The PDK used here is IHP SG13G2 with a modified .lib file: the timing, capacitance and power values were changed, while the .lef, .gds and wire RC files are unchanged. All results below are for the modified .lib, and differ from what the original PDK gives.

### config.mk
export PLATFORM = ihp-sg13g2
export DESIGN_NAME = btn_debounce_scheduler_flat
export DESIGN_NICKNAME = d
export VERILOG_FILES = /design/src/rtl/btn_debounce_if.sv /design/src/rtl/btn_debounce_scheduler.sv /design/src/flat_wrapper.sv
export SDC_FILE = /design/constraint.sdc
export NUM_CORES = 1
export LEC_CHECK = 0
export CORE_MARGIN = 25
export CORE_UTILIZATION = 40
export CTS_CLUSTER_DIAMETER = 50
export DETAILED_ROUTE_END_ITERATION = 16
export DONT_BUFFER_PORTS = 1
export HOLD_SLACK_MARGIN = 0.05
export LIB_FILES = /design/modified/sg13g2_stdcell_typ_1p20V_25C.lib
export SYNTH_ARGS = -nofsm -noshare
export SYNTH_HDL_FRONTEND = slang
export SYNTH_SLANG_ARGS = --single-unit
### constraint.sdc
create_clock -name clk -period 1.7 [get_ports clk]
set_input_delay 0.17 -clock clk [delete_from_list [all_inputs] [get_ports clk]]
set_output_delay 0.17 -clock clk [all_outputs]
set_load 0.05 [all_outputs]
### src/rtl/btn_debounce_if.sv
// Button debounce bus: raw buttons and sample strobe in, debounced levels,
// edge pulses and scheduler status out.
interface btn_debounce_if;
    logic [3:0] btn;
    logic       tick_en;
    logic [3:0] btn_level;
    logic [3:0] btn_press;
    logic [3:0] btn_release;
    logic       busy;
    logic [1:0] active_idx;

    modport master (
        output btn, tick_en,
        input  btn_level, btn_press, btn_release, busy, active_idx
    );

    modport slave (
        input  btn, tick_en,
        output btn_level, btn_press, btn_release, busy, active_idx
    );
endinterface

### src/rtl/btn_debounce_scheduler.sv
// Four-button debouncer sharing one counter, granted round-robin to one button at a time.
// Define BTN_SYNC_EN to put a two-flop synchronizer on every raw button bit.
module btn_debounce_scheduler #(
    parameter int unsigned DEBOUNCE_LEN = 4
) (
    input  logic           clk,
    input  logic           rst,
    btn_debounce_if.slave  bus
);
    typedef enum logic {IDLE, COUNT} state_t;

    state_t      state_q, state_d;
    logic [15:0] cnt_q, cnt_d;
    logic [1:0]  ptr_q, ptr_d;
    logic [1:0]  idx_q, idx_d;
    logic [3:0]  level_q, level_d;
    logic [3:0]  press_q, press_d;
    logic [3:0]  release_q, release_d;
    logic [3:0]  s_btn;

`ifdef BTN_SYNC_EN
    logic [3:0] sync1_q, sync2_q;

    always_ff @(posedge clk) begin
        if (rst) begin
            sync1_q <= '0;
            sync2_q <= '0;
        end else begin
            sync1_q <= bus.btn;
            sync2_q <= sync1_q;
        end
    end

    assign s_btn = sync2_q;
`else
    assign s_btn = bus.btn;
`endif

    logic [3:0]  pending;
    logic [1:0]  cand;
    logic        found;
    logic [15:0] cnt_inc;

    assign pending = s_btn ^ level_q;
    assign cnt_inc = cnt_q + 16'd1;

    always_comb begin
        state_d   = state_q;
        cnt_d     = cnt_q;
        ptr_d     = ptr_q;
        idx_d     = idx_q;
        level_d   = level_q;
        press_d   = '0;
        release_d = '0;
        cand      = '0;
        found     = 1'b0;
        unique case (state_q)
            IDLE: begin
                // First pending button at or after the round-robin pointer wins.
                for (int k = 0; k < 4; k++) begin
                    cand = ptr_q + 2'(k);
                    if (!found && pending[cand]) begin
                        found = 1'b1;
                        idx_d = cand;
                    end
                end
                if (found) begin
                    cnt_d   = '0;
                    state_d = COUNT;
                end
            end
            COUNT: begin
                if (s_btn[idx_q] == level_q[idx_q]) begin
                    cnt_d   = '0;
                    ptr_d   = idx_q + 2'd1;
                    state_d = IDLE;
                end else if (bus.tick_en) begin
                    if (cnt_inc == 16'(DEBOUNCE_LEN)) begin
                        level_d[idx_q] = ~level_q[idx_q];
                        press_d[idx_q]   = ~level_q[idx_q];
                        release_d[idx_q] = level_q[idx_q];
                        ptr_d   = idx_q + 2'd1;
                        cnt_d   = '0;
                        state_d = IDLE;
                    end else begin
                        cnt_d = cnt_inc;
                    end
                end
            end
            default: state_d = IDLE;
        endcase
    end

    always_ff @(posedge clk) begin
        if (rst) begin
            state_q   <= IDLE;
            cnt_q     <= '0;
            ptr_q     <= '0;
            idx_q     <= '0;
            level_q   <= '0;
            press_q   <= '0;
            release_q <= '0;
        end else begin
            state_q   <= state_d;
            cnt_q     <= cnt_d;
            ptr_q     <= ptr_d;
            idx_q     <= idx_d;
            level_q   <= level_d;
            press_q   <= press_d;
            release_q <= release_d;
        end
    end

    assign bus.btn_level   = level_q;
    assign bus.btn_press   = press_q;
    assign bus.btn_release = release_q;
    assign bus.busy        = (state_q == COUNT);
    assign bus.active_idx  = (state_q == COUNT) ? idx_q : ptr_q;
endmodule

### src/flat_wrapper.sv
// flat-port wrapper written by rule: the top's interface ports become plain ports
module btn_debounce_scheduler_flat 
#(
    parameter int unsigned DEBOUNCE_LEN = 4
)
  (clk, rst, bus_btn, bus_tick_en, bus_btn_level, bus_btn_press, bus_btn_release, bus_busy, bus_active_idx);
  btn_debounce_if bus_i ();
  input  logic clk;
  input  logic rst;
  input wire logic [$bits(bus_i.btn)-1:0] bus_btn;
  input wire logic [$bits(bus_i.tick_en)-1:0] bus_tick_en;
  output wire logic [$bits(bus_i.btn_level)-1:0] bus_btn_level;
  output wire logic [$bits(bus_i.btn_press)-1:0] bus_btn_press;
  output wire logic [$bits(bus_i.btn_release)-1:0] bus_btn_release;
  output wire logic [$bits(bus_i.busy)-1:0] bus_busy;
  output wire logic [$bits(bus_i.active_idx)-1:0] bus_active_idx;
  assign bus_i.btn = bus_btn;
  assign bus_i.tick_en = bus_tick_en;
  assign bus_btn_level = bus_i.btn_level;
  assign bus_btn_press = bus_i.btn_press;
  assign bus_btn_release = bus_i.btn_release;
  assign bus_busy = bus_i.busy;
  assign bus_active_idx = bus_i.active_idx;
  btn_debounce_scheduler #(.DEBOUNCE_LEN(DEBOUNCE_LEN)) u_core (.clk(clk), .rst(rst), .bus(bus_i));
endmodule
### ihp-sg13g2_excerpts/config.mk
# Excerpt of ihp-sg13g2/config.mk
# A value set with ?= is a default, which the design's own settings replace.
export DONT_USE_CELLS += \
sg13g2_lgcp_1 \
sg13g2_sighold \
sg13g2_slgcp_1 \
sg13g2_dfrbp_2
export MIN_ROUTING_LAYER    ?= Metal2
export MAX_ROUTING_LAYER    ?= Metal5
### ihp-sg13g2_excerpts/tech.lef
# Excerpt of ihp-sg13g2/lef/sg13g2_tech.lef
LAYER Metal1
  TYPE ROUTING ;
  DIRECTION HORIZONTAL ;
  PITCH 0.42 ;
  WIDTH 0.16 ;
END Metal1
LAYER Metal2
  TYPE ROUTING ;
  DIRECTION VERTICAL ;
  PITCH 0.48 ;
  WIDTH 0.20 ;
END Metal2
LAYER Metal3
  TYPE ROUTING ;
  DIRECTION HORIZONTAL ;
  PITCH 0.42 ;
  WIDTH 0.20 ;
END Metal3
LAYER Metal4
  TYPE ROUTING ;
  DIRECTION VERTICAL ;
  PITCH 0.48 ;
  WIDTH 0.20 ;
END Metal4
LAYER Metal5
  TYPE ROUTING ;
  DIRECTION HORIZONTAL ;
  PITCH 0.42 ;
  WIDTH 0.20 ;
END Metal5
# Excerpt of ihp-sg13g2/lef/sg13g2_stdcell.lef
SITE CoreSite
  CLASS CORE ;
  SIZE 0.48 BY 3.78 ;
END CoreSite
### ihp-sg13g2_excerpts/setRC.tcl
# Excerpt of ihp-sg13g2/setRC.tcl
# kohm/um and pF/um, for estimates until the routed wires are extracted.
set_layer_rc -layer Metal2 -resistance 2.53519E-03 -capacitance 1.69121E-04
set_layer_rc -layer Metal3 -resistance 1.54329E-03 -capacitance 1.82832E-04
set_layer_rc -layer Metal4 -resistance 6.31424E-04 -capacitance 1.66454E-04
set_layer_rc -layer Metal5 -resistance 6.84051E-04 -capacitance 8.57431E-05
set_wire_rc -signal -resistance 2.07259E-03 -capacitance 1.73072E-04
set_wire_rc -clock -resistance 2.48603E-03 -capacitance 1.44812E-04
### ihp-sg13g2_excerpts/modified/cells.lib
/* modified .lib: these are not the original PDK's values */
/* An excerpt, not the whole library; the values are the modified ones that the flow read. Cells:
   for some kinds of gate, the type with the most instances after synthesis (run 1). Some cells of
   the worst setup path after layout (run 1) are included. Delay tables are given for some arcs of
   that path, cut to the rows and columns near its slews and loads. Where several tables fit an
   arc's edges, the slowest sets its delay; tables that set no delay on this path are left out.
   Further tables are examples, with their first few index points only. Other cells, attributes and
   tables are omitted. */
/* /design/modified/sg13g2_stdcell_typ_1p20V_25C.lib (modified) */
library (sg13g2_stdcell_typ_1p20V_25C) {
  delay_model : table_lookup;
  capacitive_load_unit (1,pf);
  leakage_power_unit : "1pW";
  time_unit : "1ns";
  voltage_unit : "1V";
  nom_voltage : 1.2;
  power_lut_template (POWER_7x7ds1) {
    variable_1 : input_transition_time;
    variable_2 : total_output_net_capacitance;
  }
  lu_table_template (TIMING_DELAY_7x7ds1) {
    variable_1 : input_net_transition;
    variable_2 : total_output_net_capacitance;
  }
  power_lut_template (passive_POWER_7x1ds1) {
    variable_1 : input_transition_time;
  }
  cell (sg13g2_a21o_1) {
    area : 12.7008;
    cell_leakage_power : 147.215;
    pin (X) {
      direction : "output";
      function : "((A1*A2)+B1)";
      max_capacitance : 0.3;
      internal_power () {
        related_pin : "B1";
        rise_power (POWER_7x7ds1) {
          index_1 ("0.0186, 0.0966");
          index_2 ("0.001, 0.0234");
          values ( \
            "0.00429884, 0.00458507", \
            "0.00405395, 0.00429687" \
          );
        }
      }
    }
    pin (A1) {
      direction : "input";
      capacitance : 0.00271758;
    }
    pin (A2) {
      direction : "input";
      capacitance : 0.00280734;
    }
    pin (B1) {
      direction : "input";
      capacitance : 0.00263163;
    }
  }
  cell (sg13g2_a22oi_1) {
    area : 10.8486;
    pin (Y) {
      direction : "output";
      function : "!((A1*A2)+(B1*B2))";
      max_capacitance : 0.3;
      timing () {
        related_pin : "A2";
        timing_sense : negative_unate;
        timing_type : combinational;
        when : "(A1 * B1)";
        cell_fall (TIMING_DELAY_7x7ds1) {
          index_1 ("0.0186, 0.0966, 0.174");
          index_2 ("0.001, 0.0234, 0.039");
          values ( \
            "0.0290294, 0.0860112, 0.124534", \
            "0.0471427, 0.10841, 0.147174", \
            "0.0594655, 0.128006, 0.168188" \
          );
        }
      }
    }
    pin (A1) {
      direction : "input";
      capacitance : 0.00310361;
    }
    pin (A2) {
      direction : "input";
      capacitance : 0.00309569;
    }
    pin (B1) {
      direction : "input";
      capacitance : 0.00303787;
    }
    pin (B2) {
      direction : "input";
      capacitance : 0.00301539;
    }
  }
  cell (sg13g2_and2_1) {
    area : 9.072;
    cell_leakage_power : 125.225;
    pin (X) {
      direction : "output";
      function : "(A*B)";
      max_capacitance : 0.3;
      timing () {
        related_pin : "A";
        timing_sense : positive_unate;
        timing_type : combinational;
        cell_rise (TIMING_DELAY_7x7ds1) {
          index_1 ("0.0186, 0.0966");
          index_2 ("0.001, 0.0234");
          values ( \
            "0.0510491, 0.104013", \
            "0.0758351, 0.129549" \
          );
        }
      }
    }
    pin (A) {
      direction : "input";
      capacitance : 0.0019832;
    }
    pin (B) {
      direction : "input";
      capacitance : 0.00197817;
    }
  }
  cell (sg13g2_buf_1) {
    area : 7.2576;
    cell_leakage_power : 97.079;
    pin (X) {
      direction : "output";
      function : "A";
      max_capacitance : 0.3;
      timing () {
        related_pin : "A";
        timing_sense : positive_unate;
        timing_type : combinational;
        cell_rise (TIMING_DELAY_7x7ds1) {
          index_1 ("0.174, 0.3294");
          index_2 ("0.0234, 0.039");
          values ( \
            "0.105883, 0.132893", \
            "0.125676, 0.152635" \
          );
        }
      }
    }
    pin (A) {
      direction : "input";
      capacitance : 0.00203705;
    }
  }
  cell (sg13g2_dfrbpq_1) {
    area : 48.9888;
    cell_leakage_power : 352.256;
    pin (Q) {
      direction : "output";
      function : "IQ";
      max_capacitance : 0.3;
      timing () {
        related_pin : "CLK";
        timing_sense : non_unate;
        timing_type : rising_edge;
        cell_rise (TIMING_DELAY_7x7ds1) {
          index_1 ("0.0186, 0.0966");
          index_2 ("0.0648, 0.108");
          values ( \
            "0.249189, 0.33765", \
            "0.277238, 0.365758" \
          );
        }
      }
    }
    pin (CLK) {
      direction : "input";
      capacitance : 0.00268659;
      internal_power () {
        rise_power (passive_POWER_7x1ds1) {
          index_1 ("0.0186, 0.0966");
          values ( \
            "0.00718042, 0.00692933" \
          );
        }
      }
    }
    pin (D) {
      direction : "input";
      capacitance : 0.00137703;
    }
    pin (RESET_B) {
      direction : "input";
      capacitance : 0.00493406;
    }
    ff (IQ,IQN) {
      clear : "RESET_B'";
      clocked_on : "CLK";
      next_state : "D";
    }
  }
  cell (sg13g2_inv_1) {
    area : 5.4432;
    cell_leakage_power : 34.0217;
    pin (Y) {
      direction : "output";
      function : "!(A)";
      max_capacitance : 0.3;
      timing () {
        related_pin : "A";
        timing_sense : negative_unate;
        timing_type : combinational;
        cell_rise (TIMING_DELAY_7x7ds1) {
          index_1 ("0.0186, 0.0966, 0.174");
          index_2 ("0.001, 0.0234, 0.039");
          values ( \
            "0.0131614, 0.054334, 0.0820077", \
            "0.0254934, 0.0815226, 0.110299", \
            "0.031654, 0.103059, 0.135192" \
          );
        }
      }
    }
    pin (A) {
      direction : "input";
      capacitance : 0.00278143;
    }
  }
  cell (sg13g2_mux2_1) {
    area : 18.144;
    cell_leakage_power : 162.584;
    pin (X) {
      direction : "output";
      function : "(!S*A0)+(S*A1)";
      max_capacitance : 0.3;
      timing () {
        related_pin : "A0";
        timing_sense : positive_unate;
        timing_type : combinational;
        cell_rise (TIMING_DELAY_7x7ds1) {
          index_1 ("0.0186, 0.0966");
          index_2 ("0.001, 0.0234");
          values ( \
            "0.049768, 0.0942547", \
            "0.0721395, 0.116836" \
          );
        }
      }
      internal_power () {
        related_pin : "S";
        rise_power (POWER_7x7ds1) {
          index_1 ("0.0186, 0.0966, 0.174");
          index_2 ("0.001, 0.0234, 0.039");
          values ( \
            "0.0084414, 0.00879535, 0.00882093", \
            "0.00835645, 0.00869246, 0.00874677", \
            "0.00832743, 0.0085976, 0.00865489" \
          );
        }
      }
    }
    pin (A0) {
      direction : "input";
      capacitance : 0.00222444;
    }
    pin (A1) {
      direction : "input";
      capacitance : 0.00230769;
    }
    pin (S) {
      direction : "input";
      capacitance : 0.00404025;
    }
  }
  cell (sg13g2_nand2_1) {
    area : 7.2576;
    cell_leakage_power : 65.8089;
    pin (Y) {
      direction : "output";
      function : "!(A*B)";
      max_capacitance : 0.3;
      timing () {
        related_pin : "A";
        timing_sense : negative_unate;
        timing_type : combinational;
        cell_rise (TIMING_DELAY_7x7ds1) {
          index_1 ("0.0186, 0.0966");
          index_2 ("0.001, 0.0234, 0.039");
          values ( \
            "0.0179472, 0.0686196, 0.102776", \
            "0.0345274, 0.102315, 0.13769" \
          );
        }
      }
    }
    pin (A) {
      direction : "input";
      capacitance : 0.00253962;
    }
    pin (B) {
      direction : "input";
      capacitance : 0.00262075;
    }
  }
  cell (sg13g2_nor2_1) {
    area : 7.2576;
    cell_leakage_power : 61.3634;
    pin (Y) {
      direction : "output";
      function : "!(A+B)";
      max_capacitance : 0.3;
    }
    pin (A) {
      direction : "input";
      capacitance : 0.00270621;
    }
    pin (B) {
      direction : "input";
      capacitance : 0.00259796;
    }
  }
  cell (sg13g2_nor4_2) {
    area : 21.7728;
    pin (Y) {
      direction : "output";
      function : "!(A+B+C+D)";
      max_capacitance : 0.6;
      timing () {
        related_pin : "A";
        timing_sense : negative_unate;
        timing_type : combinational;
        cell_rise (TIMING_DELAY_7x7ds1) {
          index_1 ("0.0186, 0.0966, 0.174, 0.3294");
          index_2 ("0.001, 0.0468");
          values ( \
            "0.0978595, 0.33978", \
            "0.120261, 0.362666", \
            "0.134916, 0.379856", \
            "0.154825, 0.410057" \
          );
        }
      }
    }
    pin (A) {
      direction : "input";
      capacitance : 0.0051254;
    }
    pin (B) {
      direction : "input";
      capacitance : 0.00508827;
    }
    pin (C) {
      direction : "input";
      capacitance : 0.00504813;
    }
    pin (D) {
      direction : "input";
      capacitance : 0.00492523;
    }
  }
  cell (sg13g2_o21ai_1) {
    area : 9.072;
    cell_leakage_power : 136.771;
    pin (Y) {
      direction : "output";
      function : "!((A1+A2)*B1)";
      max_capacitance : 0.3;
      timing () {
        related_pin : "A1";
        timing_sense : negative_unate;
        timing_type : combinational;
        cell_rise (TIMING_DELAY_7x7ds1) {
          index_1 ("0.0186, 0.0966, 0.174");
          index_2 ("0.001, 0.0234");
          values ( \
            "0.0374312, 0.125231", \
            "0.053395, 0.143378", \
            "0.063775, 0.158908" \
          );
        }
      }
    }
    pin (A1) {
      direction : "input";
      capacitance : 0.00266352;
    }
    pin (A2) {
      direction : "input";
      capacitance : 0.00263907;
    }
    pin (B1) {
      direction : "input";
      capacitance : 0.00253561;
    }
  }
  cell (sg13g2_or2_1) {
    area : 9.072;
    cell_leakage_power : 96.5118;
    pin (X) {
      direction : "output";
      function : "(A+B)";
      max_capacitance : 0.3;
      timing () {
        related_pin : "A";
        timing_sense : positive_unate;
        timing_type : combinational;
        cell_rise (TIMING_DELAY_7x7ds1) {
          index_1 ("0.0186, 0.0966");
          index_2 ("0.001, 0.0234");
          values ( \
            "0.0310017, 0.0672876", \
            "0.0514417, 0.0880154" \
          );
        }
      }
    }
    pin (A) {
      direction : "input";
      capacitance : 0.00172812;
    }
    pin (B) {
      direction : "input";
      capacitance : 0.00160798;
    }
  }
  cell (sg13g2_tiehi) {
    area : 7.2576;
    cell_leakage_power : 62.7114;
    pin (L_HI) {
      direction : "output";
      function : "1";
    }
  }
  cell (sg13g2_xnor2_1) {
    area : 14.5152;
    cell_leakage_power : 179.186;
    pin (Y) {
      direction : "output";
      function : "!(A^B)";
      max_capacitance : 0.3;
    }
    pin (A) {
      direction : "input";
      capacitance : 0.00444121;
    }
    pin (B) {
      direction : "input";
      capacitance : 0.00401976;
    }
  }
  cell (sg13g2_xor2_1) {
    area : 14.5152;
    pin (X) {
      direction : "output";
      function : "(A^B)";
      max_capacitance : 0.3;
      timing () {
        related_pin : "A";
        timing_sense : non_unate;
        timing_type : combinational;
        cell_fall (TIMING_DELAY_7x7ds1) {
          index_1 ("0.174, 0.3294");
          index_2 ("0.0234, 0.039");
          values ( \
            "0.183629, 0.242717", \
            "0.230564, 0.296491" \
          );
        }
      }
    }
    pin (A) {
      direction : "input";
      capacitance : 0.00453876;
    }
    pin (B) {
      direction : "input";
      capacitance : 0.00405713;
    }
  }
}
(results with the modified .lib)
# Word level (Yosys, flattened, before mapping)
# Index checks and enable logic that the tools add are counted.
dict set report word_totals {
  register_bits 33
  latch_bits 0
  mem_bits_rw 0
  rom_bits 0
  input_bits 7
  output_inout_bits 15
  wordCells 86
  n_memories 0
}
dict set report classes {
  n_addsub 5
  multipliers 0
  n_div 0
  magnitude_cmp 6
  n_eq_ne 4
  shift 0
  muxes 41
  n_bitwise 8
  reduce_logical 15
}
# cell count
set ops {}
lappend ops {{2-to-1 mux 16 bit} 4}
lappend ops {{case mux 16 bit (2 select lines)} 1}
lappend ops {{2-to-1 mux 1 bit} 19}
lappend ops {{adder 16 x 1 -> 16 bit, second input constant} 1}
lappend ops {{equality test 16 x 3 -> 1 bit, second input constant} 1}
lappend ops {{2-to-1 mux 2 bit} 8}
lappend ops {{less-than comparator 2 x 3 -> 1 bit, second input constant} 5}
lappend ops {{binary-select mux 1 bit (select 2 bit)} 6}
lappend ops {{bitwise AND 4 bit} 2}
lappend ops {{NOT 1 bit} 5}
lappend ops {{OR reduction 5 bit} 1}
lappend ops {{adder 2 x 1 -> 2 bit, second input constant} 2}
lappend ops {{adder 2 bit, second input constant} 2}
lappend ops {{bitwise mux 4 bit} 1}
lappend ops {{logical AND 1 bit} 4}
lappend ops {{AND reduction 2 bit} 2}
lappend ops {{AND reduction 4 bit} 1}
lappend ops {{nonzero test 2 bit} 2}
lappend ops {{nonzero test 4 bit} 1}
lappend ops {{XOR 4 bit} 1}
lappend ops {{logical NOT 1 bit} 3}
lappend ops {{!= test 3 bit, second input constant} 1}
lappend ops {{AND reduction 3 bit} 1}
lappend ops {{demux 1 bit (select 2 bit)} 1}
lappend ops {{4 further kinds} 4}

# Longest topological paths before layout
# Gate-level depths: netlist (run 1).
dict set report logic_depth {
  depth_word 19
  ltp_mapped 8
  mapped_depth_nobuf 5
}

# Least setup slack after synthesis (run 1)
# Ideal clock, no wire load.
dict set report synth_timing {
  path_type {reg2reg}
  startpoint {register u_core.level_q[3], in the netlist u_core.bus.btn_level[3]}
  endpoint {register u_core.press_q[3], in the netlist u_core.bus.btn_press[3]}
  setup_time_ns 0.098
  arrival_time_ns 0.862
  t_required_ns 1.602
  path_slack_ns 0.740
  path_stages_with_launch 6
  path_buffers 1
  period_less_slack_ns 0.960
  cell_sequence {dfrbpq_1 xor2_1 mux4_1 nand3_1 buf_4 nor4_2}
}
dict set report synth_via {
  elab_chain_len 4
  elab_cells_between_ends 6
  cone_classes {eq/ne: 1; mux: 2; bitwise: 2; reduce/logical: 1}
}
# element line
set synth_lines {}
lappend synth_lines {{start, declared} btn_debounce_scheduler.sv:16} ;# logic [3:0] level_q, level_d;
lappend synth_lines {{start signal, assigned} btn_debounce_scheduler.sv:108} ;# level_q <= level_d;
lappend synth_lines {{binary-select mux 1 bit (select 2 bit) *} {btn_debounce_scheduler.sv:73, btn_debounce_scheduler.sv:80}}
lappend synth_lines {{2-to-1 mux 1 bit (not written as such) *} {btn_debounce_scheduler.sv:73, btn_debounce_scheduler.sv:80}}
lappend synth_lines {{equality test 1 bit / NOT 1 bit (equally long branches)} {btn_debounce_scheduler.sv:73, btn_debounce_scheduler.sv:80}}
lappend synth_lines {{OR reduction 5 bit (no line) / bitwise AND 4 bit (equally long branches)} --}
lappend synth_lines {{end signal, assigned} btn_debounce_scheduler.sv:109} ;# press_q <= press_d;
lappend synth_lines {{end, declared} btn_debounce_scheduler.sv:17} ;# logic [3:0] press_q, press_d;
# Mark *: on every way between the ends. The rest lies on a longest branch, timed or not. The select of a mux whose other input is x is not followed.
# A chain may end at the register's enable or synchronous reset.

# Final worst setup path (run 1)
dict set report layout_timing {
  startpoint {register u_core.level_q[3], in the netlist u_core.bus.btn_level[3]}
  endpoint {register u_core.cnt_q[10]}
}
dict set report layout_via {
  elab_chain_len 19
  elab_cells_between_ends 31
  cone_classes {eq/ne: 3; mux: 20; bitwise: 1; reduce/logical: 7}
}
# element line
set layout_lines {}
lappend layout_lines {{XOR 4 bit} btn_debounce_scheduler.sv:44} ;# assign pending = s_btn ^ level_q;
lappend layout_lines {{binary-select mux 1 bit (select 2 bit)} btn_debounce_scheduler.sv:62} ;# if (!found && pending[cand]) begin
lappend layout_lines {{2-to-1 mux 1 bit (not written as such)} btn_debounce_scheduler.sv:62}
lappend layout_lines {{2-to-1 mux 1 bit} btn_debounce_scheduler.sv:62}
lappend layout_lines {{2-to-1 mux 1 bit} btn_debounce_scheduler.sv:57} ;# unique case (state_q)
lappend layout_lines {{logical NOT 1 bit} btn_debounce_scheduler.sv:62}
lappend layout_lines {{logical AND 1 bit} btn_debounce_scheduler.sv:62}
lappend layout_lines {{2-to-1 mux 1 bit} btn_debounce_scheduler.sv:62}
lappend layout_lines {{(+3 left out)} --}
lappend layout_lines {{2-to-1 mux 1 bit} btn_debounce_scheduler.sv:62}
lappend layout_lines {{2-to-1 mux 1 bit} btn_debounce_scheduler.sv:57}
lappend layout_lines {{logical NOT 1 bit} btn_debounce_scheduler.sv:62}
lappend layout_lines {{logical AND 1 bit} btn_debounce_scheduler.sv:62}
lappend layout_lines {{2-to-1 mux 1 bit} btn_debounce_scheduler.sv:62}
lappend layout_lines {{2-to-1 mux 1 bit} btn_debounce_scheduler.sv:57}
lappend layout_lines {{!= test 2 x 1 -> 1 bit (no line)} --}
lappend layout_lines {{AND reduction 2 bit (no line)} --}
lappend layout_lines {{end signal, assigned} btn_debounce_scheduler.sv:105} ;# cnt_q <= cnt_d;
lappend layout_lines {{end, declared} btn_debounce_scheduler.sv:13} ;# logic [15:0] cnt_q, cnt_d;
# Parallel ways exist; a longest one is shown, timed or not. The select of a mux whose other input is x is not followed.

# Cells and area after synthesis (run 1), for the excerpt's cell types
# cell_type count area_um2
set synth_cell_usage {}
lappend synth_cell_usage {dfrbpq_1 33 1616.6}
lappend synth_cell_usage {nand2_1 22 159.7}
lappend synth_cell_usage {nor2_1 18 130.6}
lappend synth_cell_usage {o21ai_1 14 127.0}
lappend synth_cell_usage {inv_1 14 76.2}
lappend synth_cell_usage {a21o_1 13 165.1}
lappend synth_cell_usage {nor4_2 9 196.0}
lappend synth_cell_usage {mux2_1 9 163.3}
lappend synth_cell_usage {or2_1 8 72.6}
lappend synth_cell_usage {and2_1 7 63.5}
lappend synth_cell_usage {xnor2_1 4 58.1}
lappend synth_cell_usage {xor2_1 4 58.1}
lappend synth_cell_usage {buf_1 4 29.0}
lappend synth_cell_usage {a22oi_1 3 32.5}
lappend synth_cell_usage {tiehi 1 7.3}
lappend synth_cell_usage {{other types (19)} 69 870.9}
lappend synth_cell_usage {{all cells} 232 3826.5}

# Cell delays on the worst setup path of the routed design (run 1)
# Extracted parasitics: loads include the wires, and delays are computed at the effective capacitance, not at the whole load.
dict set report layout_path_start {
  path_type {reg2reg}
  launch_clock_arrival_ns 0.1295
}
# cell_type pins edge_in_out input_wire_delay_ns input_slew_ns load_pF cell_delay_ns t_out_ns
set layout_path_arcs {}
lappend layout_path_arcs {dfrbpq_1 {CLK -> Q} {rise -> rise} 0.0000 0.0263 0.0845 0.2916 0.4211}
lappend layout_path_arcs {xor2_1 {A -> X} {rise -> fall} 0.0005 0.2548 0.0245 0.2125 0.6341}
lappend layout_path_arcs {nor4_2 {A -> Y} {fall -> rise} 0.0002 0.1563 0.0158 0.2107 0.8450}
lappend layout_path_arcs {a22oi_1 {A2 -> Y} {rise -> fall} 0.0001 0.1710 0.0091 0.0837 0.9288}
lappend layout_path_arcs {nor2_1 {B -> Y} {fall -> rise} 0.0001 0.0544 0.0298 0.1942 1.1231}
lappend layout_path_arcs {buf_1 {A -> X} {rise -> rise} 0.0007 0.2252 0.0240 0.1132 1.2370}
lappend layout_path_arcs {a21o_1 {A2 -> X} {rise -> rise} 0.0003 0.0651 0.0029 0.0663 1.3036}
dict set report layout_path_end {
  arrival_time_ns 1.3036
  t_required_ns 1.7432
  path_slack_ns 0.4396
}

(results with the modified .lib)
==> results of run 1 <==
cell families after synthesis:
| logic type | Yosys count |
|---|---|
| AO/OA/AOI/OAI | 49 |
| XOR/XNOR | 8 |
| buffers and inverters | 22 |
| flip-flops | 33 |
| multiplexers | 11 |
| other | 1 |
| AND/OR/NAND/NOR | 108 |
layer usage:
metal | global-route usage [%] | vias up
Metal5 | 0 | -
Metal4 | 0 | 0
Metal3 | 6.668 | 19
Metal2 | 10.71 | 767
Metal1 | - | 909
cell usage after synthesis (5+ instances only):
master    instances  area, um2
a21o_1           13      165.1
a21oi_1           8      72.58
a21oi_2          10      145.2
and2_1            7      63.50
and4_1            5      72.58
dfrbpq_1         33       1617
inv_1            14      76.20
mux2_1            9      163.3
nand2_1          22      159.7
nand3_1           9      81.65
nand4_1           7      76.20
nor2_1           18      130.6
nor3_1            7      63.50
nor4_2            9      196.0
o21ai_1          14      127.0
or2_1             8      72.58
worst reg2reg max path, stage delays in order, from the launching register on:
cell and delay [ns]:
dfrbpq_1 0.29, xor2_1 0.21, nor4_2 0.21, a22oi_1 0.08
nor2_1 0.19, buf_1 0.11, a21o_1 0.07
stage by stage:
stage | utilization, % | setup slack, ns | cells
after floorplan | - | 0.7403 | 264
after global placement | 43.62 | 0.4854 | 263
after detailed placement | 43.62 | 0.4438 | 263
after CTS | 45.47 | 0.4331 | 279
after global routing | 45.47 | 0.3323 | 279
final | 45.47 | 0.4396 | 279
cells in the final DEF, fill, tap and decap left out, types with 4 or more instances in the layout:
cell type,netlist,layout
a21o_1,13,13
inv_1,14,21
buf_4,2,9
xnor2_1,4,4
and2_1,7,7
dfrbpq_1,33,33
and4_1,5,5
a21oi_1,8,8
nor2_1,18,18
nand3_1,9,9
tiehi,1,33
mux2_1,9,9
o21ai_1,14,14
nor3_1,7,7
or2_1,8,8
a21oi_2,10,10
xor2_1,4,4
nor4_2,9,9
nand4_1,7,7
buf_1,4,7
nand2_1,22,22
cell type report:
class	instances	area, um2	area share (%)
timing repair buffer	7	50.80	1.220
sequential	33	1617	38.81
clock inverter	7	38.10	0.9146
inverter	14	76.20	1.829
tie	33	239.5	5.749
multi-input combinational	176	2014	48.34
clock buffer	9	130.6	3.136
power groups by stage:
stage / sequential, uW / clock, uW / combinational [uW]
after floorplan: 711 / 0 / 91.4
after global placement: 712 / 0 / 106
after detailed placement: 712 / 0 / 107
after CTS: 707 / 368 / 108
after global routing: 708 / 411 / 121
final: 707 / 349 / 109
state kept, by name (all words and copies together) (netlist names):
signal                  cells
u_core.bus.busy             1
u_core.cnt_q               16
u_core.bus.btn_release      4
u_core.idx_q                2
u_core.bus.btn_level        4
u_core.bus.btn_press        4
u_core.ptr_q                2
how the worst max path moves through the flow:
stage                           endpoint  slack (ns)
2_1_floorplan    u_core.bus.btn_press[3]        0.74
3_3_place_gp            u_core.cnt_q[10]        0.49
3_5_place_dp   u_core.bus.btn_release[2]        0.44
4_1_cts        u_core.bus.btn_release[2]        0.43
5_1_grt                  u_core.cnt_q[5]        0.33
6_report                u_core.cnt_q[10]        0.44
==> reports/qor.yml, run 1 <==
p_comb_share_pct: 9.3
die_h_um: 147.8
dieArea_mm2: 0.02185
syn_inst: 232
cts_root_buf: "buf_4"
routed_wl_um: 6369
placed_area_mm2: 0.003997
area_delta_synth_final_pct: 8.867
grt_pass1_wl_um: 10160
cp_slowest_stage_delay_ns: 0.29
power_density_mw_per_mm2: 279.7
cp_data_arrival_time_ns: 1.30
maxCapViolations: 0
hold_viol_final: 0
cp_cell_sequence: "xor2_1 > nor4_2 > a22oi_1 > nor2_1 > buf_1 > a21o_1"
p_int_uw: 884.0
antennaDiodeCount: 0
synth_compound_area_share_pct: 14.55
tritoncts: "built"
hold_path_depth: 1
finalHoldWorstSlack_ns: 0.07669
fmax_mhz: 793.4
initial_utilization_pct: 41.76
nFillCells: 555
min_period_ns: 1.260
gr-total-overflow: 0
finalSetupTns_ns: 0
drc: 0
synthSimpleGateAreaFrac_pct: 28.78
relSlewSlack_pct: 87.77
cts_setup_buffers: 0
min-delay-start: "rst"
status: "finished clean"
p_sw_share_pct: 24.09
path_depth: 6
drtPass1Iterations: 4
worstSkewPairLatency_ns: 0.13
ys_ff_latch: 33
worstSetupEndpointType: "flip-flop"
track_usage_pct: 4.230
ir_drop_v: 0.001699
synth_comb_area_leader: "simple AND/OR/NAND/NOR gates"
drt-initial-drc-count: 87
setup_violations: 0
p_clk_share_pct: 30.0
hpwl_um: 4790
wl_metal2_um: 3359
fp.coreArea_mm2: 0.009163
hold_class: "in2reg"
yosys_warnings: 1
yosysUniqueCellTypes: 34
yosysSeqAreaShare_pct: 42.25
cp_num_buf_inv: 1
clock_sinks: 33
required_ns: 1.74
final.period_utilization_pct: 74.14
io_buffers: 0
worstReg2RegEnd: "u_core.cnt_q[10]"
crit_path_start_kind: "flip-flop"
dr_wl_metal3_um: 2947
r2r_slack_ns: 0.44
antenna_found_initial: 0
grt_max_degree: 22
drv_fanout: 0
rows: 25
synth_top_flop_cell: "dfrbpq_1"
reg2reg_depth: 6
vias: 1695
die_x_um: 147.8
nWellTaps: 0
netSwitchingPower_uw: 280.7
rsz0062_at_grt: "no"
gp_congestion: 0.4874
synthMuxAreaShare_pct: 6.259
drive_above_1_share_pct: 10.39
via_per_inst: 6.075
ioPinCount: 22
wl_per_cell_um: 22.83
highest_layer: "Metal4"
p_total_uw: 1165
cts_hold_buf: 0
crit_fanout: 7
startpoint: "u_core.bus.btn_level[3]"
timing.rr.start: "u_core.bus.btn_level[3]"
htree_levels: 3
slowest_stage: "dfrbpq_1"
skew_ns: 0.004344
cts_resized: 0
grt_pass1_vias: 1693
syn_area_mm2: 0.003827
timing.final.max_slew_violations: 0
wl_metal4_um: 61
worstMarginPinSlew_ns: 0.3067
critPathTopFamily: "simple AND/OR/NAND/NOR gates"
p_seq_share_pct: 60.7
hold_path_end: "u_core.cnt_q[1]"
leakagePower_uw: 0.3379
clock_path_buffers: 2
nets: 281
yosys.area_share.xor_xnor_pct: 3.035
path_clk_slew_ns: 0.03
cts-buffers-inserted: 9
syn_avg_cell_area_um2: 16.49
ant_nets: 0
design_area_mm2: 0.004166
critical_path_class: "reg2reg"
No activity file was read; power rests on OpenSTA's default activity.
==> run 2, diff against run 1 <==
==> constraint.sdc (replaced) <==
create_clock -name clk -period 1.2 [get_ports clk]
set_input_delay 0.12 -clock clk [delete_from_list [all_inputs] [get_ports clk]]
set_output_delay 0.12 -clock clk [all_outputs]
set_load 0.05 [all_outputs]
(results with the modified .lib)
==> reports/qor.yml, run 2 (synthesis results as in run 1) <==
rsz0062_at_grt: "no"
crit_top_cell: "and4_1"
worstSkewPairLatency_ns: 0.13
hold_viol_final: 0
track_usage_pct: 4.271
numPlacedInstances: 268
ioPinCount: 22
drtPass1Iterations: 4
vias: 1660
seq_area_mm2: 0.001617
maxCapViolations: 0
cp_slowest_stage_delay_ns: 0.17
ant_nets: 0
io_buffers: 0
path_clk_slew_ns: 0.03
setup_violations: 0
final_cell_mix: "dfrbpq_1, tiehi, nand2_1, inv_1, nor2_1"
die_x_um: 147.8
nWellTaps: 0
drive_above_1_share_pct: 10.18
timing.final.max_slew_violations: 0
gr-total-overflow: 0
worstSetupEndpointType: "flip-flop"
die_h_um: 147.8
grt_max_degree: 19
fp.coreArea_mm2: 0.009163
dieArea_mm2: 0.02185
antenna_found_initial: 0
nFillCells: 549
initial_utilization_pct: 41.76
gp_congestion: 0.4928
status: "finished clean"
cts-buffers-inserted: 9
hpwl_um: 4731
area_delta_synth_final_pct: 10.24
clock_sinks: 33
slowest_stage: "dfrbpq_1"
crit_fanout: 8
critical_path_class: "reg2reg"
regMostFlops: "u_core.cnt_q"
wl_per_cell_um: 22.00
crit_path_start_kind: "flip-flop"
fmax_mhz: 965.0
worstMarginPinSlew_ns: 0.3114
nets: 287
min_period_ns: 1.036
rows: 25
final_cell_count_no_fill: 285
required_ns: 1.23
ir_drop_v: 0.003518
power_density_mw_per_mm2: 393.0
grt_pass1_vias: 1729
final.period_utilization_pct: 86.36
cts_setup_buffers: 0
drc: 0
grt_pass1_wl_um: 10240
cp_data_arrival_time_ns: 1.07
cts_root_buf: "buf_4"
routed_wl_um: 6269
htree_levels: 3
drt-initial-drc-count: 104
drv_fanout: 0
clock_path_buffers: 2
tritoncts: "built"
finalSetupTns_ns: 0
cp_cell_sequence: "and4_1 > and4_1 > mux2_1 > or2_1 > buf_1 > nor4_2"
leakagePower_uw: 0.3354
relSlewSlack_pct: 87.58
antennaDiodeCount: 0
skew_ns: 0.002870
multi_input_area_mm2: 0.002014
via_per_inst: 5.825
hold_class: "in2reg"
largest_register_ffs: 16
-- run 2: worst paths after layout --
| path | startpoint | end | slack, ns | cells after the start |
|---|---|---|---|---|
| max | u_core.cnt_q[6] | u_core.bus.btn_release[0] | 0.16 | 6 |
| min | rst | u_core.idx_q[1] | 0.07 | 3 |
| max reg2reg | u_core.cnt_q[6] | u_core.bus.btn_release[0] | 0.16 | 6 |
| min reg2reg | u_core.cnt_q[15] | u_core.cnt_q[15] | 0.22 | 1 |
-- run 2: final cells by class --
| class | instances | area share (%) |
|---|---|---|
| Clock buffer | 9 | 3.097 |
| Clock inverter | 7 | 0.9032 |
| Timing Repair Buffer | 13 | 2.452 |
| Multi-Input combinational cell | 176 | 47.74 |
| Tie cell | 33 | 5.677 |
| Sequential cell | 33 | 38.32 |
| Inverter | 14 | 1.806 |
-- run 2: through the flow --
stage	utilization, %	setup WS, ns	cell area, um2	total power, uW	hold slack [ns]
2_1_floorplan	-	0.2403	4059	1136	0.1904
3_3_place_gp	44.02	0.2106	4033	1162	0.1635
4_1_cts	46.04	0.1591	4218	1680	0.07257
3_5_place_dp	44.02	0.1860	4033	1163	0.1652
5_1_grt	46.04	0.08654	4218	1769	0.06408
6_report	46.04	0.1637	4218	1658	0.06924
-- run 2: power breakdown --
group | total (uW) | internal, uW | switching [uW]
clock network | 497 | 221 | 276
logic | 161 | 47.9 | 113
registers | 1000 | 986 | 14.2
total | 1660 | 1250 | 403
-- run 2: critical path: cells and delay by family, from the launching register on --
family	cells	cell delay, ns
flops	1	0.17
mux	1	0.14
simple gates	4	0.52
buf+inv	1	0.10
-- run 2: what timing repair did --
item | CTS | global route
setup endpoints to repair | 0 | 0
resized for setup | 0 | 0
endpoints found under the hold margin | 4 | 0
hold buffers | 1 | 0
-- run 2: per-layer routing --
layer	routed length, um	up-vias	GRT usage [%]
Metal2	3373	724	10.55
Metal5	0	-	0
Metal3	2835	11	6.943
Metal1	-	925	-
Metal4	61	0	0
==> run 3, diff against run 2 <==
==> constraint.sdc (replaced) <==
create_clock -name clk -period 1.3 [get_ports clk]
set_input_delay 0.13 -clock clk [delete_from_list [all_inputs] [get_ports clk]]
set_output_delay 0.13 -clock clk [all_outputs]
set_load 0.05 [all_outputs]
(results with the modified .lib)
==> reports/qor.yml, run 3 (synthesis results as in run 1) <==
status: "finished clean"
largest_register_ffs: 16
drtPass1Iterations: 4
gp_congestion: 0.4864
die_x_um: 147.8
rsz0062_at_grt: "no"
routed_wl_um: 6434
dieArea_mm2: 0.02185
crit_path_start_kind: "flip-flop"
maxCapViolations: 0
setup_violations: 0
cp_data_arrival_time_ns: 1.06
initial_utilization_pct: 41.76
cts_resized: 0
final.period_utilization_pct: 79.35
hold_viol_final: 0
min_period_ns: 1.032
nets: 286
crit_top_cell: "and4_1"
r2r_slack_ns: 0.27
cts_root_buf: "buf_4"
min-delay-start: "rst"
drv_fanout: 0
crit_fanout: 8
drc: 0
drt-initial-drc-count: 106
p_seq_share_pct: 60.0
reg2reg_depth: 6
critical_path_class: "reg2reg"
power_density_mw_per_mm2: 365.8
p_sw_share_pct: 24.83
drive_above_1_share_pct: 10.21
fmax_mhz: 969.4
grt_pass1_wl_um: 10610
timing.final.max_slew_violations: 0
nFillCells: 572
via_per_inst: 5.926
rows: 25
worstReg2RegEnd: "u_core.bus.btn_press[0]"
ir_drop_v: 0.003134
tritoncts: "built"
required_ns: 1.33
path_clk_slew_ns: 0.03
antenna_found_initial: 0
placed_area_mm2: 0.004026
hold_path_end: "u_core.idx_q[1]"
antennaDiodeCount: 0
cts-buffers-inserted: 9
worstSkewPairLatency_ns: 0.13
nWellTaps: 0
critPathTopFamily: "simple AND/OR/NAND/NOR gates"
gr-total-overflow: 0
ant_nets: 0
fp.coreArea_mm2: 0.009163
p_comb_share_pct: 9.5
hold_path_depth: 3
skew_ns: 0.006134
cts_setup_buffers: 0
ioPinCount: 22
cts_hold_buf: 1
die_h_um: 147.8
leakagePower_uw: 0.3293
io_buffers: 0
netSwitchingPower_uw: 382.6
p_int_uw: 1158
hpwl_um: 4842
worstMarginPinSlew_ns: 0.3150
hold_class: "in2reg"
htree_levels: 3
p_clk_share_pct: 30.6
cp_cell_sequence: "and4_1 > and4_1 > mux2_1 > or2_1 > buf_1 > nor4_2"
worstSetupEndpointType: "flip-flop"
regMostFlops: "u_core.cnt_q"
relSlewSlack_pct: 87.44
cp_slowest_stage_delay_ns: 0.18
clock_sinks: 33
design_area_mm2: 0.004211
finalSetupTns_ns: 0
wl_per_cell_um: 22.65
final_cell_mix: "dfrbpq_1, tiehi, nand2_1, inv_1, nor2_1"
track_usage_pct: 4.428
cp_num_buf_inv: 1
area_delta_synth_final_pct: 10.05
grt_pass1_vias: 1708
finalHoldWorstSlack_ns: 0.08561
timing.rr.start: "u_core.cnt_q[3]"
slowest_stage: "dfrbpq_1"
clock_path_buffers: 2
vias: 1683
grt_max_degree: 19
post-route-util_pct: 45.96
==> run 3: changes by cell type in the layout (fill, tap and decap cells not counted) <==
cell	previous run	this run
buf_1	12	11
==> run 3: how the worst max path moves through the flow <==
stage | from | to | slack (ns) | depth (start not counted)
3_3_place_gp | u_core.cnt_q[3] | u_core.bus.btn_release[3] | 0.29 | 6
3_5_place_dp | u_core.cnt_q[3] | u_core.bus.btn_press[0] | 0.28 | 6
4_1_cts | u_core.cnt_q[3] | u_core.bus.btn_press[0] | 0.27 | 6
6_report | u_core.cnt_q[3] | u_core.bus.btn_press[0] | 0.27 | 6
5_1_grt | u_core.cnt_q[3] | u_core.bus.btn_press[0] | 0.17 | 6
2_1_floorplan | u_core.bus.btn_level[3] | u_core.bus.btn_press[3] | 0.34 | 5
==> run 3: power groups by stage <==
| stage | combinational, uW | sequential [uW] | clock, uW |
|---|---|---|---|
| floorplan | 120 | 929 | 0 |
| global placement | 141 | 930 | 0 |
| detailed placement | 142 | 930 | 0 |
| CTS | 145 | 923 | 493 |
| global route | 163 | 926 | 549 |
| finish | 146 | 924 | 471 |
==> run 3: tightest hold or removal path, stage by stage <==
cell	delay, ns
inv_1	0.02
o21ai_1	0.02
a21oi_1	0.02
==> run 3: metal layers <==
| metal | track usage (%) | wire [um] | share of wire [%] | vias to the layer above |
|---|---|---|---|---|
| Metal1 | - | - | - | 920 |
| Metal3 | 7.169 | 3011 | 47 | 21 |
| Metal4 | 0 | 94 | 1.5 | 0 |
| Metal2 | 10.97 | 3328 | 52 | 742 |
| Metal5 | 0 | 0 | 0 | - |
==> run 3: final cells by class <==
type | instances | area [um2] | area share [%]
clock inverter | 7 | 38.10 | 0.9048
sequential | 33 | 1617 | 38.39
timing repair buffer | 12 | 96.16 | 2.283
clock buffer | 9 | 130.6 | 3.102
multi-input combinational | 176 | 2014 | 47.82
inverter | 14 | 76.20 | 1.810
tie | 33 | 239.5 | 5.687
==> run 3: metrics by stage <==
stage / cells / setup WS [ns] / total power [uW]
CTS: 284 / 0.2654 / 1562
floorplan: 264 / 0.3403 / 1049
global placement: 267 / 0.2908 / 1071
global route: 284 / 0.1745 / 1638
detailed placement: 267 / 0.2754 / 1072
finish: 284 / 0.2685 / 1540
